### src/rtl/tile_sequencer.sv
// Tile-pass sequencer: loads operand BRAM from a host stream, reads it back into the compute unit,
// drains the array pipeline, then pulses done. Optional TILE_SEQ_STALL_EN adds a compute/drain stall input.
module tile_sequencer #(
  parameter int unsigned BRAM_DEPTH   = 2,
  parameter int unsigned DATA_WIDTH   = 8,
  parameter int unsigned DRAIN_CYCLES = 4
) (
  input  logic                  clk,
  input  logic                  reset,
`ifdef TILE_SEQ_STALL_EN
  input  logic                  stall,
`endif
  input  logic                  start,
  input  logic                  load_valid,
  input  logic [DATA_WIDTH-1:0] load_data,
  output logic                  load_ready,
  output logic                  bram_en,
  output logic                  write_mode,
  output logic [BRAM_DEPTH-1:0] address,
  output logic [DATA_WIDTH-1:0] bram_wdata,
  output logic                  enable_cu,
  output logic                  compute_ready,
  output logic                  busy,
  output logic                  done
);

  localparam int unsigned DRAIN_W = 8;
  localparam logic [BRAM_DEPTH-1:0] LAST_ADDR  = '1;
  localparam logic [DRAIN_W-1:0]    DRAIN_LAST = DRAIN_W'(DRAIN_CYCLES);

  typedef enum logic [2:0] {
    S_IDLE,
    S_LOAD,
    S_COMPUTE,
    S_DRAIN,
    S_DONE
  } state_t;

  state_t                r_state;
  logic [BRAM_DEPTH-1:0] r_cnt;
  logic [DRAIN_W-1:0]    r_drain;
  logic                  r_bram_en;
  logic                  r_write_mode;
  logic [BRAM_DEPTH-1:0] r_address;
  logic [DATA_WIDTH-1:0] r_bram_wdata;
  logic                  r_enable_cu;
  logic                  r_compute_ready;
  logic                  r_busy;
  logic                  r_done;

  logic w_stall;
  logic w_beat;
  logic w_rd_strobe;

`ifdef TILE_SEQ_STALL_EN
  assign w_stall = stall;
`else
  assign w_stall = 1'b0;
`endif

  assign load_ready  = (r_state == S_LOAD);
  assign w_beat      = load_valid & load_ready;
  // Read strobe as presented to the BRAM; data is valid one cycle later.
  assign w_rd_strobe = r_bram_en & ~r_write_mode;

  always_ff @(posedge clk or negedge reset) begin
    if (!reset) begin
      r_state         <= S_IDLE;
      r_cnt           <= '0;
      r_drain         <= '0;
      r_bram_en       <= 1'b0;
      r_write_mode    <= 1'b0;
      r_address       <= '0;
      r_bram_wdata    <= '0;
      r_enable_cu     <= 1'b0;
      r_compute_ready <= 1'b0;
      r_busy          <= 1'b0;
      r_done          <= 1'b0;
    end else begin
      r_bram_en       <= 1'b0;
      r_write_mode    <= 1'b0;
      r_done          <= 1'b0;
      r_enable_cu     <= w_rd_strobe;
      r_compute_ready <= r_compute_ready | w_rd_strobe;
      case (r_state)
        S_IDLE: begin
          if (start) begin
            r_state         <= S_LOAD;
            r_cnt           <= '0;
            r_busy          <= 1'b1;
            r_compute_ready <= 1'b0;
          end
        end
        S_LOAD: begin
          if (w_beat) begin
            r_bram_en    <= 1'b1;
            r_write_mode <= 1'b1;
            r_address    <= r_cnt;
            r_bram_wdata <= load_data;
            r_cnt        <= BRAM_DEPTH'(r_cnt + 1'b1);
            if (r_cnt == LAST_ADDR) r_state <= S_COMPUTE;
          end
        end
        S_COMPUTE: begin
          if (!w_stall) begin
            r_bram_en <= 1'b1;
            r_address <= r_cnt;
            r_cnt     <= BRAM_DEPTH'(r_cnt + 1'b1);
            if (r_cnt == LAST_ADDR) begin
              r_state <= S_DRAIN;
              r_drain <= '0;
            end
          end
        end
        // The first drain cycle overlaps the last read; done lands DRAIN_CYCLES+1 after it.
        S_DRAIN: begin
          if (!w_stall) begin
            if (r_drain == DRAIN_LAST) begin
              r_state <= S_DONE;
              r_done  <= 1'b1;
            end else begin
              r_drain <= DRAIN_W'(r_drain + 1'b1);
            end
          end
        end
        S_DONE: begin
          r_state <= S_IDLE;
          r_busy  <= 1'b0;
        end
        default: begin
          r_state <= S_IDLE;
          r_busy  <= 1'b0;
        end
      endcase
    end
  end

  assign bram_en       = r_bram_en;
  assign write_mode    = r_write_mode;
  assign address       = r_address;
  assign bram_wdata    = r_bram_wdata;
  assign enable_cu     = r_enable_cu;
  assign compute_ready = r_compute_ready;
  assign busy          = r_busy;
  assign done          = r_done;

endmodule

### config.mk
export PLATFORM = ihp-sg13g2
export DESIGN_NAME = tile_sequencer
export DESIGN_NICKNAME = d
export VERILOG_FILES = /design/src/rtl/tile_sequencer.sv
export SDC_FILE = /design/constraint.sdc
export NUM_CORES = 1
export LEC_CHECK = 0
export BUFFER_PORTS_ARGS = -buffer_cell sg13g2_buf_4
export CAP_MARGIN = 20
export CORE_MARGIN = 18
export CORE_UTILIZATION = 35
export DETAILED_ROUTE_END_ITERATION = 6
export HOLD_SLACK_MARGIN = 0.08
export PLACE_DENSITY = 0.7
export SLEW_MARGIN = 20
export SYNTH_ARGS = -nofsm -noshare
export SYNTH_HDL_FRONTEND = slang
export SYNTH_SLANG_ARGS = --single-unit
### constraint.sdc
create_clock -name clk -period 0.8 [get_ports clk]
set_input_delay 0.24 -clock clk [delete_from_list [all_inputs] [get_ports clk]]
set_output_delay 0.24 -clock clk [all_outputs]
set_load 0.01 [all_outputs]
Word level (Yosys, flattened, before mapping):

Cells that the tools add are included.

* equality and inequality tests: 11
* bitwise gates (word level): 5
* $add $sub $neg: 2
* reduce and logical (&&, ||, !) cells: 11
* multiplexer cells: 23

Operators by type and width (count)
* 8-bit 2-to-1 mux: 2
* 8-bit one-hot mux with 2 select lines: 1
* 3-bit 2-to-1 mux: 5
* 3-bit one-hot mux with 4 select lines: 1
* 8-bit by 1-bit adder with 8-bit output, second input constant: 1
* 8-bit by 3-bit equality test with 1-bit output, second input constant: 1
* 2-bit inequality test, second input constant: 4
* 1-bit 2-to-1 mux: 7
* 3-bit by 2-bit equality test with 1-bit output, second input constant: 2
* 2-bit 2-to-1 mux: 3
* 2-bit one-hot mux with 3 select lines: 1
* 2-bit AND reduction: 3
* 3-bit AND reduction: 2
* 5-bit AND reduction: 1
* 2-bit by 1-bit inequality test with 1-bit output, second input constant: 2
* 1-bit one-hot mux with 2 select lines: 2
* 2-bit one-hot mux with 2 select lines: 1
* 2-bit nonzero test: 2
* 3-bit by 1-bit equality test with 1-bit output, second input constant: 1
* 3-bit logical NOT: 1
* 3-bit nonzero test: 1
* 3-bit OR reduction: 1
* 2-bit by 1-bit adder with 2-bit output, second input constant: 1
* 1-bit bitwise AND: 2
* 3 further kinds: 4

* register bits: 29
* logic and storage cells: 63

Depth between registers and ports, before layout:

Gate-level depths: netlist (run 1).

* word-level depth: 5
* depth in mapped cells: 6
* depth with buffers taken out: 4

Worst setup path after synthesis (run 1):

Ideal clock, no wire load.

* path type: register to register
* start point: register r_drain[1]
* end point: register r_drain[7]
* required time: 0.673 ns
* data arrival time: 0.734 ns
* setup time: 0.127 ns
* setup slack: -0.060 ns
* stages on the path, launching flop included: 5
* path buffers: 0
* cells stage by stage: dfrbpq_1 > nand4_1 > nor4_2 > xnor2_1 > nor2_1

* longest elaborated chain between the ends: 3
* elaborated cells on any way between the ends: 6
* classes of those cells: add/sub: 1; eq/ne: 2; mux: 2; reduce/logical: 1

RTL lines
* from (decl): line 41 `logic [DRAIN_W-1:0] r_drain;`
* from (signal assigned): line 122 `r_drain <= DRAIN_W'(r_drain + 1'b1);`
* 8-bit by 1-bit adder with 8-bit output / 8-bit by 3-bit equality test with 1-bit output (equally long branches): line 122, 118
* 8-bit 2-to-1 mux / 2-bit inequality test (equally long branches)
* 8-bit one-hot mux with 2 select lines / 3-bit AND reduction (equally long branches)

Several ways; a longest one is shown, not always the timed one. The select of a mux whose other input is x is not followed.
A chain may end at the register's enable or synchronous reset.

Worst setup path in the final report (run 1):

* start point: register r_state[1]
* end point: output port load_ready

* longest elaborated chain between the ends: 1

RTL lines
* from (decl): line 39 `state_t r_state;`
* from (signal assigned): line 68 `r_state <= S_IDLE;`
* from (signal assigned): line 88 `r_state <= S_LOAD;`
* from (signal assigned): line 101 `if (r_cnt == LAST_ADDR) r_state <= S_COMPUTE;`
* 3-bit by 1-bit equality test with 1-bit output: line 61 `assign load_ready = (r_state == S_LOAD);`
* to (decl): line 16 `output logic load_ready,`

No other way between the ends.

==> results of run 1 <==
==> cell usage in the layout, fill, tap and decap left out, types with 2 or more instances in the layout <==
cell	count
buf_4	42
buf_1	33
dfrbpq_1	21
nor2_1	14
inv_1	11
mux2_1	11
nor2_2	8
dfrbpq_2	8
buf_8	8
o21ai_1	7
xnor2_1	6
nand2b_1	5
buf_2	5
a21oi_1	4
nand2_1	4
nand3b_1	3
nor4_2	3
nand3_1	3
nor3_2	3
nand4_1	2
nor4_1	2
nor2b_2	2
nor3_1	2
a22oi_1	2
==> what timing repair did <==
action	4_1_cts	5_1_grt
resized for setup	14	20
setup buffers	10	5
endpoints found under the hold margin	0	0
endpoints found under the setup margin	24	28
pin swaps	8	8
==> cell families after synthesis <==
| group | after synthesis |
|---|---|
| buf+inv | 14 |
| simple gates | 55 |
| flops | 29 |
| compound gates | 14 |
| mux | 11 |
| xor+xnor | 6 |
==> sequential cells by signal, summed over array words and instances, names as in the netlist, 2 cells and up <==
register and count:
bram_wdata 8, r_drain 8, r_state 3, address 2, r_cnt 2
==> layout make-up <==
cell class,instances,area share
Clock buffer,9,0.03644
Sequential cell,29,0.4003
Clock inverter,3,0.004555
Timing Repair Buffer,79,0.2657
Inverter,9,0.01417
Multi-Input combinational cell,86,0.2788
==> how the worst max path moves through the flow <==
| stage | to | slack, ps | cells after the start |
|---|---|---|---|
| final | load_ready | -160 | 4 |
| after global routing | load_ready | -220 | 4 |
| after CTS | load_ready | -160 | 4 |
| after detailed placement | bram_wdata[4] | -130 | 5 |
| after global placement | bram_wdata[7] | -110 | 5 |
| after floorplan | r_drain[5] | -40 | 4 |
==> metrics by stage <==
step / hold WS [ps] / TNS (ps)
2_1_floorplan: 267.1 / -225.8
3_3_place_gp: 256.2 / -1319
3_5_place_dp: 261.3 / -1608
5_1_grt: 204.3 / -3442
6_report: 213.8 / -1957
4_1_cts: 212.5 / -1491
==> metal layers <==
metal | up-vias | global-route usage | share of wire
Metal2 | 534 | 0.1248 | 0.54
Metal5 | - | 0 | 0
Metal1 | 633 | - | -
Metal4 | 0 | 0 | 0.046
Metal3 | 41 | 0.07066 | 0.41
==> power by group through the flow <==
stage	Sequential (mW)	Combinational (mW)	Clock [mW]
2_1_floorplan	3.08	0.935	0
3_3_place_gp	3.02	1.88	0
3_5_place_dp	3.04	1.94	0
4_1_cts	3.02	2.23	0.777
5_1_grt	3.07	2.56	0.849
6_report	3.02	2.36	0.772
==> tightest hold or removal path, cell delays in order <==
cell     delay (ps)
buf_4            60
a21oi_1          60
nor2_1           30
==> qor.txt, run 1 <==
Status - finished, violations left
Violated checks - negative setup slack
Min cycle time layout - 959.4 ps
DRT Metal2 WL - 2693 um
Number of nets in the layout - 226
Worst Tran Pin Value - 185.7 ps
F_max - 1042 MHz
Antenna-violating nets left - 0
Max Cap Violations - 0
Yosys cell types - 24
Compound-gate portion of the synthesized area - 0.05253
Synth-to-Final Area Change - 44.23%
Total gr overflow - 0
CP Data Required Time - 560 ps
Most common cell in the netlist - dfrbpq_1
Yosys top cell by area - dfrbpq_1
Die area - 0.01447 mm2
Synth Register Bits - 29
Vias in the first global route - 1198
Largest stage delay, worst path - 190 ps
Post-DR wirelength/cell - 23.14 um
Power density cells - 1718 mW/mm2
Simple-gate share of the synthesized area - 0.2095
Worst Hold Class - primary input to flop
CP startpoint kind - flop
Top cell type's share of synthesized area - 0.5716
Total clock sinks - 29
Sequential power share - 0.491
Post-DR vias/cell - 5.619
WL Metal4 - 229 um
Clock network power share - 0.125
Total global-route track usage - 0.04723
Total power - 6.158 mW
Initial core utilization - 0.3558
Rows - 22
Logic pwr share - 0.384
I/O Buffers - 28
Clk buf depth - 2
Reg2reg path depth - 5
Root buf cell - buf_4
Max-fanout violation count - 0
Top cells by count, synth - dfrbpq_1, nor2_1, mux2_1
Slew margin rel. - 0.9259
Pleak - 243.5 nW
Worst-case clock skew - 6.312 ps
Mux contribution to synthesized area - 0.08029
Antenna violations before repair - 0
Hold EP - busy
1st-iter DRT viols - 62
Internal Pwr Total - 4.594 mW
Worst Setup End Kind - output port
Fill cells - 371
Syn_nets - 141
Seq/Total Area, Yosys - 0.5716
Worst vdd ir - 0.008278 V
Largest family of logic cells by synthesized area - simple AND/OR/NAND/NOR gates
P_sw - 1.563 mW
Post-Route WL - 4976 um
Critical path class - flop to output port
Count of final max-slew check failures - 0
Ys Warns - 1
Critical path arrival - 720 ps
CTS hold repair buffers - 0
H-tree depth - 3
Multi-input gate area - 999.7 um2
Crit Path Max Fanout - 3
Cells after synthesis - 129
Routed wl Metal3 - 2053 um
Cells after DPL - 190
Worst R2R End - address[1]
RSZ-0062 raised after global routing - yes
Tap cells - 0
Placer Congestion - 0.4355
Final worst slack - -159.4 ps
Launch point of the worst reg-to-reg path - r_state[0]
Hold Path Cell Cnt - 3
Num ports - 29
CTS tree - built
Final hold vios - 0
Highest-delay cell along the critical path - dfrbpq_2
Share of cells above drive strength 1 - 0.3814
Core ar. - 0.006985 mm2
Top delay family on crit path - flip-flops
Ys flop type - dfrbpq_1
Vias - 1208
Syn Area/Cell - 19.27 um2
Top cells by area, synth - dfrbpq_1, mux2_1, nor2_1
Sw Ratio - 0.2539
Design area - 0.003585 mm2
Dpl ws - -129.0 ps
# setup viols final - 25
Die height - 120.3 um
Worst-path clk slew - 40 ps
Flop2flop setup slack - -140 ps
CP Buf/Inv Count - 2
Placed inst area - 0.003179 mm2
Dpl hpwl - 3601 um
CP startpoint - r_state[1]
Critical Path, Cell by Cell - nand2b_1 -> buf_2 -> nor2_2 -> buf_4
XOR/XNOR Fraction of Synth Area - 0.03504
Area of the mapped netlist - 0.002486 mm2
DRT Pass-1 Iters - 4
Die Width - 120.3 um
Post-route DRC - 0
Layout Cells excl Fill - 215
Pin count of the biggest net entering global routing - 9
First-pass GRT wire length - 7495 um
Util after Layout - 0.5132
Hold Path Origin - start
Period utilization - 1.199
TritonCTS Buffers - 9
Storage element area - 0.001435 mm2
Antenna cells - 0
Worst skew pair latency - 220 ps
No activity file was read; power rests on OpenSTA's default activity.
==> run 2, diff against run 1 <==
--- a/config.mk
+++ b/config.mk
@@ -10,6 +10,7 @@
 export CORE_MARGIN = 18
 export CORE_UTILIZATION = 35
 export DETAILED_ROUTE_END_ITERATION = 6
+export GPL_TIMING_DRIVEN = 0
 export HOLD_SLACK_MARGIN = 0.08
 export PLACE_DENSITY = 0.7
 export SLEW_MARGIN = 20
==> run 2 against run 1 <==
The flow still finishes with violations (negative setup slack). Clock power grew 12%. Final area grew 6.7%. Total power grew 10%. Via count grew 1.9%. Count of clock-buffer cells in the layout grew 4. Worst setup slack lost 100 ps. Clock skew grew 1.3 ps. Largest cell class unchanged. Highest routed layer unchanged.
==> qor.txt, run 2 (synthesis results as in run 1) <==
Status - finished, violations left
Violated checks - negative setup slack
Clk buf depth - 2
Antenna-violating nets left - 0
Final worst slack - -262.3 ps
Post-DR vias/cell - 5.726
Die Width - 120.3 um
Worst-path clk slew - 40 ps
Fill cells - 352
Die height - 120.3 um
Worst-case clock skew - 7.628 ps
Pin count of the biggest net entering global routing - 9
Worst skew pair latency - 220 ps
First-pass GRT wire length - 7891 um
Period utilization - 1.328
Critical path arrival - 820 ps
Power density cells - 1773 mW/mm2
Sw Ratio - 0.2551
Crit Path Max Fanout - 3
Internal Pwr Total - 5.055 mW
P_sw - 1.731 mW
Initial core utilization - 0.3558
Share of cells above drive strength 1 - 0.4419
Synth-to-Final Area Change - 53.94%
Max Cap Violations - 0
Logic pwr share - 0.423
Placer Congestion - 0.4355
Post-DR wirelength/cell - 25.15 um
Num ports - 29
Dpl hpwl - 3307 um
Min cycle time layout - 1062 ps
Dpl ws - -423.7 ps
Final hold vios - 0
# setup viols final - 27
Max-fanout violation count - 0
Post-route DRC - 0
Count of final max-slew check failures - 0
Post-Route WL - 5407 um
Critical path class - flop to output port
Total clock sinks - 29
I/O Buffers - 28
CTS hold repair buffers - 0
Pleak - 235.7 nW
Cells after DPL - 167
Core ar. - 0.006985 mm2
Layout Cells excl Fill - 215
CTS tree - built
Number of nets in the layout - 222
H-tree depth - 3
Worst Setup End Kind - output port
Tap cells - 0
DRT Pass-1 Iters - 4
Placed inst area - 0.002981 mm2
Commonest non-fill, non-tap cell in the layout - buf_4
Vias - 1231
Vias in the first global route - 1208
Final hold slack - 219.0 ps
Slew margin rel. - 0.9089
F_max - 941.4 MHz
TritonCTS Buffers - 9
Total gr overflow - 0
Antenna violations before repair - 0
Total global-route track usage - 0.05074
CP startpoint kind - flop
Design area - 0.003827 mm2
Antenna cells - 0
CP Data Required Time - 560 ps
Worst vdd ir - 0.006270 V
Rows - 22
Clock network power share - 0.127
Root buf cell - buf_4
Die area - 0.01447 mm2
Most frequent cells in the layout - buf_4, buf_1, dfrbpq_1
Worst Hold Class - primary input to flop
1st-iter DRT viols - 109
Post-Route Setup TNS - -5459 ps
Sequential power share - 0.449
Worst Tran Pin Value - 228.3 ps
RSZ-0062 raised after global routing - yes
run 2: cell type report:
class,count,area [um2],share of cell area
Sequential cell,29,1433,0.3746
Timing Repair Buffer,70,1032,0.2698
Inverter,9,50.80,0.01328
Clock inverter,3,16.33,0.004267
Multi-Input combinational cell,86,1041,0.2722
Buffer,5,92.53,0.02418
Clock buffer,13,159.7,0.04173
run 2: metrics by stage:
| step | util | total power, mW |
|---|---|---|
| after floorplan | - | 4.011 |
| after global placement | 0.4164 | 4.705 |
| after detailed placement | 0.4268 | 4.812 |
| after CTS | 0.5088 | 6.301 |
| after global routing | 0.5478 | 7.127 |
| final | 0.5478 | 6.786 |
run 2: power groups by stage:
| stage | clock [mW] | sequential, mW | combinational (mW) |
|---|---|---|---|
| floorplan | 0 | 3.08 | 0.935 |
| global placement | 0 | 3.06 | 1.65 |
| detailed placement | 0 | 3.05 | 1.76 |
| CTS | 0.884 | 3.04 | 2.38 |
| global route | 0.955 | 3.10 | 3.07 |
| finish | 0.863 | 3.05 | 2.87 |
run 2: timing repair:
action                     CTS  global route
setup endpoints to repair   28            35
setup buffers               22            11
pin swaps                   13            22
resized for setup           36            25
run 2: path summary, 6_finish.rpt:
| path | start | endpoint | slack (ps) | cells after the start |
|---|---|---|---|---|
| worst max-delay path | r_state[1] | load_ready | -260 | 5 |
| worst min-delay path | load_data[6] | bram_wdata[6] | 220 | 2 |
| worst max register to register | r_state[1] | bram_wdata[4] | -250 | 8 |
| worst min register to register | write_mode | enable_cu | 260 | 1 |
| max in group asynchronous | reset | bram_wdata[5] | 50 | 3 |
| min in group asynchronous | reset | enable_cu | 450 | 2 |
run 2: worst max-delay path, cell delays in order, from the launching register on:
cell,delay [ps]
dfrbpq_2,200
buf_8,80
buf_16,70
nand2b_1,100
nor2_2,60
buf_4,100
run 2: layer usage:
layer	track usage	wire, um	vias to the layer above
Metal1	-	-	628
Metal2	0.1371	2896	565
Metal3	0.07367	2247	38
Metal4	0	263	0
Metal5	0	0	-
==> run 3, diff against run 2 <==
--- a/config.mk
+++ b/config.mk
@@ -7,10 +7,8 @@
 export LEC_CHECK = 0
 export BUFFER_PORTS_ARGS = -buffer_cell sg13g2_buf_4
 export CAP_MARGIN = 20
-export CORE_MARGIN = 18
 export CORE_UTILIZATION = 35
 export DETAILED_ROUTE_END_ITERATION = 6
-export GPL_TIMING_DRIVEN = 0
 export HOLD_SLACK_MARGIN = 0.08
 export PLACE_DENSITY = 0.7
 export SLEW_MARGIN = 20
==> run 3 against run 2 <==
Final area shrank 4.6%. First-iteration DRC count is 33% lower. Worst setup slack improved by 98 ps. The flow still finishes with violations (negative setup slack). Hold slack got worse by 2.6 ps. Flip-flop and latch count unchanged. Global-route usage fell by 0.082 points. Count of clock-buffer cells in the layout did not move. Maximum frequency is 10% higher. Sequential power down 1%.
==> qor.txt, run 3 (synthesis results as in run 1) <==
Core ar. - 0.006668 mm2
Pleak - 215.3 nW
Post-DR vias/cell - 5.572
DRT Pass-1 Iters - 4
CP startpoint kind - flop
CP Data Required Time - 890 ps
I/O Buffers - 28
Vias - 1237
Slew margin rel. - 0.9361
Dpl hpwl - 3569 um
Antenna-violating nets left - 0
Pin count of the biggest net entering global routing - 9
Post-Route WL - 5073 um
Worst skew pair latency - 220 ps
Number of nets in the layout - 229
Post-route DRC - 0
Vias in the first global route - 1194
First-pass GRT wire length - 7660 um
Rows - 21
Top delay family on crit path - buffers and inverters
Power density cells - 1694 mW/mm2
Die area - 0.01423 mm2
Num ports - 29
Worst Setup End Kind - flop
CTS hold repair buffers - 0
Total gr overflow - 0
Count of final max-slew check failures - 0
Post-DR wirelength/cell - 22.85 um
Worst vdd ir - 0.01169 V
Min cycle time layout - 964.1 ps
# setup viols final - 26
CP Buf/Inv Count - 3
Highest-delay cell along the critical path - dfrbpq_2
Antenna violations before repair - 0
Final hold vios - 0
TritonCTS Buffers - 9
1st-iter DRT viols - 73
Hold Path Cell Cnt - 2
Period utilization - 1.205
Total global-route track usage - 0.04993
Util after Layout - 0.5475
Max-fanout violation count - 0
Flop2flop setup slack - -160 ps
Violated checks - negative setup slack
Critical path class - flop to flop
Root buf cell - buf_4
Initial core utilization - 0.3728
Die Width - 119.3 um
Reg2reg path depth - 7
Crit Path Max Fanout - 8
Share of cells above drive strength 1 - 0.3964
Worst Tran Pin Value - 160.3 ps
Post-Route Setup TNS - -2066 ps
H-tree depth - 3
F_max - 1037 MHz
Worst Hold Class - primary input to flop
Largest stage delay, worst path - 190 ps
Hold EP - bram_wdata[5]
Worst R2R End - r_drain[4]
Antenna cells - 0
Worst-path clk slew - 40 ps
Synth-to-Final Area Change - 46.86%
Placer Congestion - 0.4499
Total clock sinks - 29
Final worst slack - -164.1 ps
Most frequent cells in the layout - buf_1, buf_4, dfrbpq_1
Total power - 6.185 mW
Critical Path, Cell by Cell - buf_4 -> nand3b_1 -> buf_8 -> buf_1 -> nor2_2 -> xnor2_1 -> nor2_1
Tap cells - 0
Die height - 119.3 um
Launch point of the worst reg-to-reg path - r_state[1]
Worst-case clock skew - 3.829 ps
Max Cap Violations - 0
Commonest non-fill, non-tap cell in the layout - buf_1
Dpl ws - -150.7 ps
Status - finished, violations left
CTS tree - built
Clk buf depth - 2
RSZ-0062 raised after global routing - yes
Hold Path Origin - load_data[5]
Critical path arrival - 1060 ps
run 3: cell count changes in the layout (fill, tap and decap cells not counted), sizes merged:
cell / previous run / this run
buf: 88 / 95
run 3: timing repair:
item                       4_1_cts  5_1_grt
cloned                           0        0
setup endpoints to repair       26       31
pin swaps                       10       11
hold endpoints to repair         0        0
gates resized for setup         24       16
setup buffers                   11        5
run 3: how the worst max path moves through the flow:
stage	from	cells past startpoint	end
detailed placement	load_valid	5	bram_wdata[1]
finish	r_state[1]	7	r_drain[4]
global placement	load_valid	5	bram_wdata[6]
global route	r_state[1]	4	load_ready
floorplan	r_drain[0]	4	r_drain[5]
CTS	r_state[0]	4	load_ready
run 3: stage by stage:
stage | area (um2) | instances | hold slack, ps
3_5_place_dp | 3168 | 192 | 269.1
4_1_cts | 3551 | 218 | 207.3
3_3_place_gp | 3168 | 192 | 257.7
5_1_grt | 3651 | 222 | 198.1
6_report | 3651 | 222 | 216.4
2_1_floorplan | 2502 | 129 | 267.1
run 3: area by class of cell:
class                   instances  area (um2)
clock buffers                  13       159.7
clock inverters                 3       16.33
fillers                       365        3017
inverters                       9       56.25
multi-input cells              86        1040
flip-flops and latches         29        1435
repair buffers                 82       943.5
run 3: where the power goes:
part	switching [mW]	internal, mW
logic	1.02	1.32
clock network	0.355	0.477
registers	0.222	2.79
total	1.59	4.59
run 3: routing by layer:
metal | up-vias | GRT usage | wire [um]
Metal3 | 39 | 0.07065 | 1987
Metal4 | 0 | 0 | 175
Metal1 | 639 | - | -
Metal2 | 559 | 0.1372 | 2910
Metal5 | - | 0 | 0
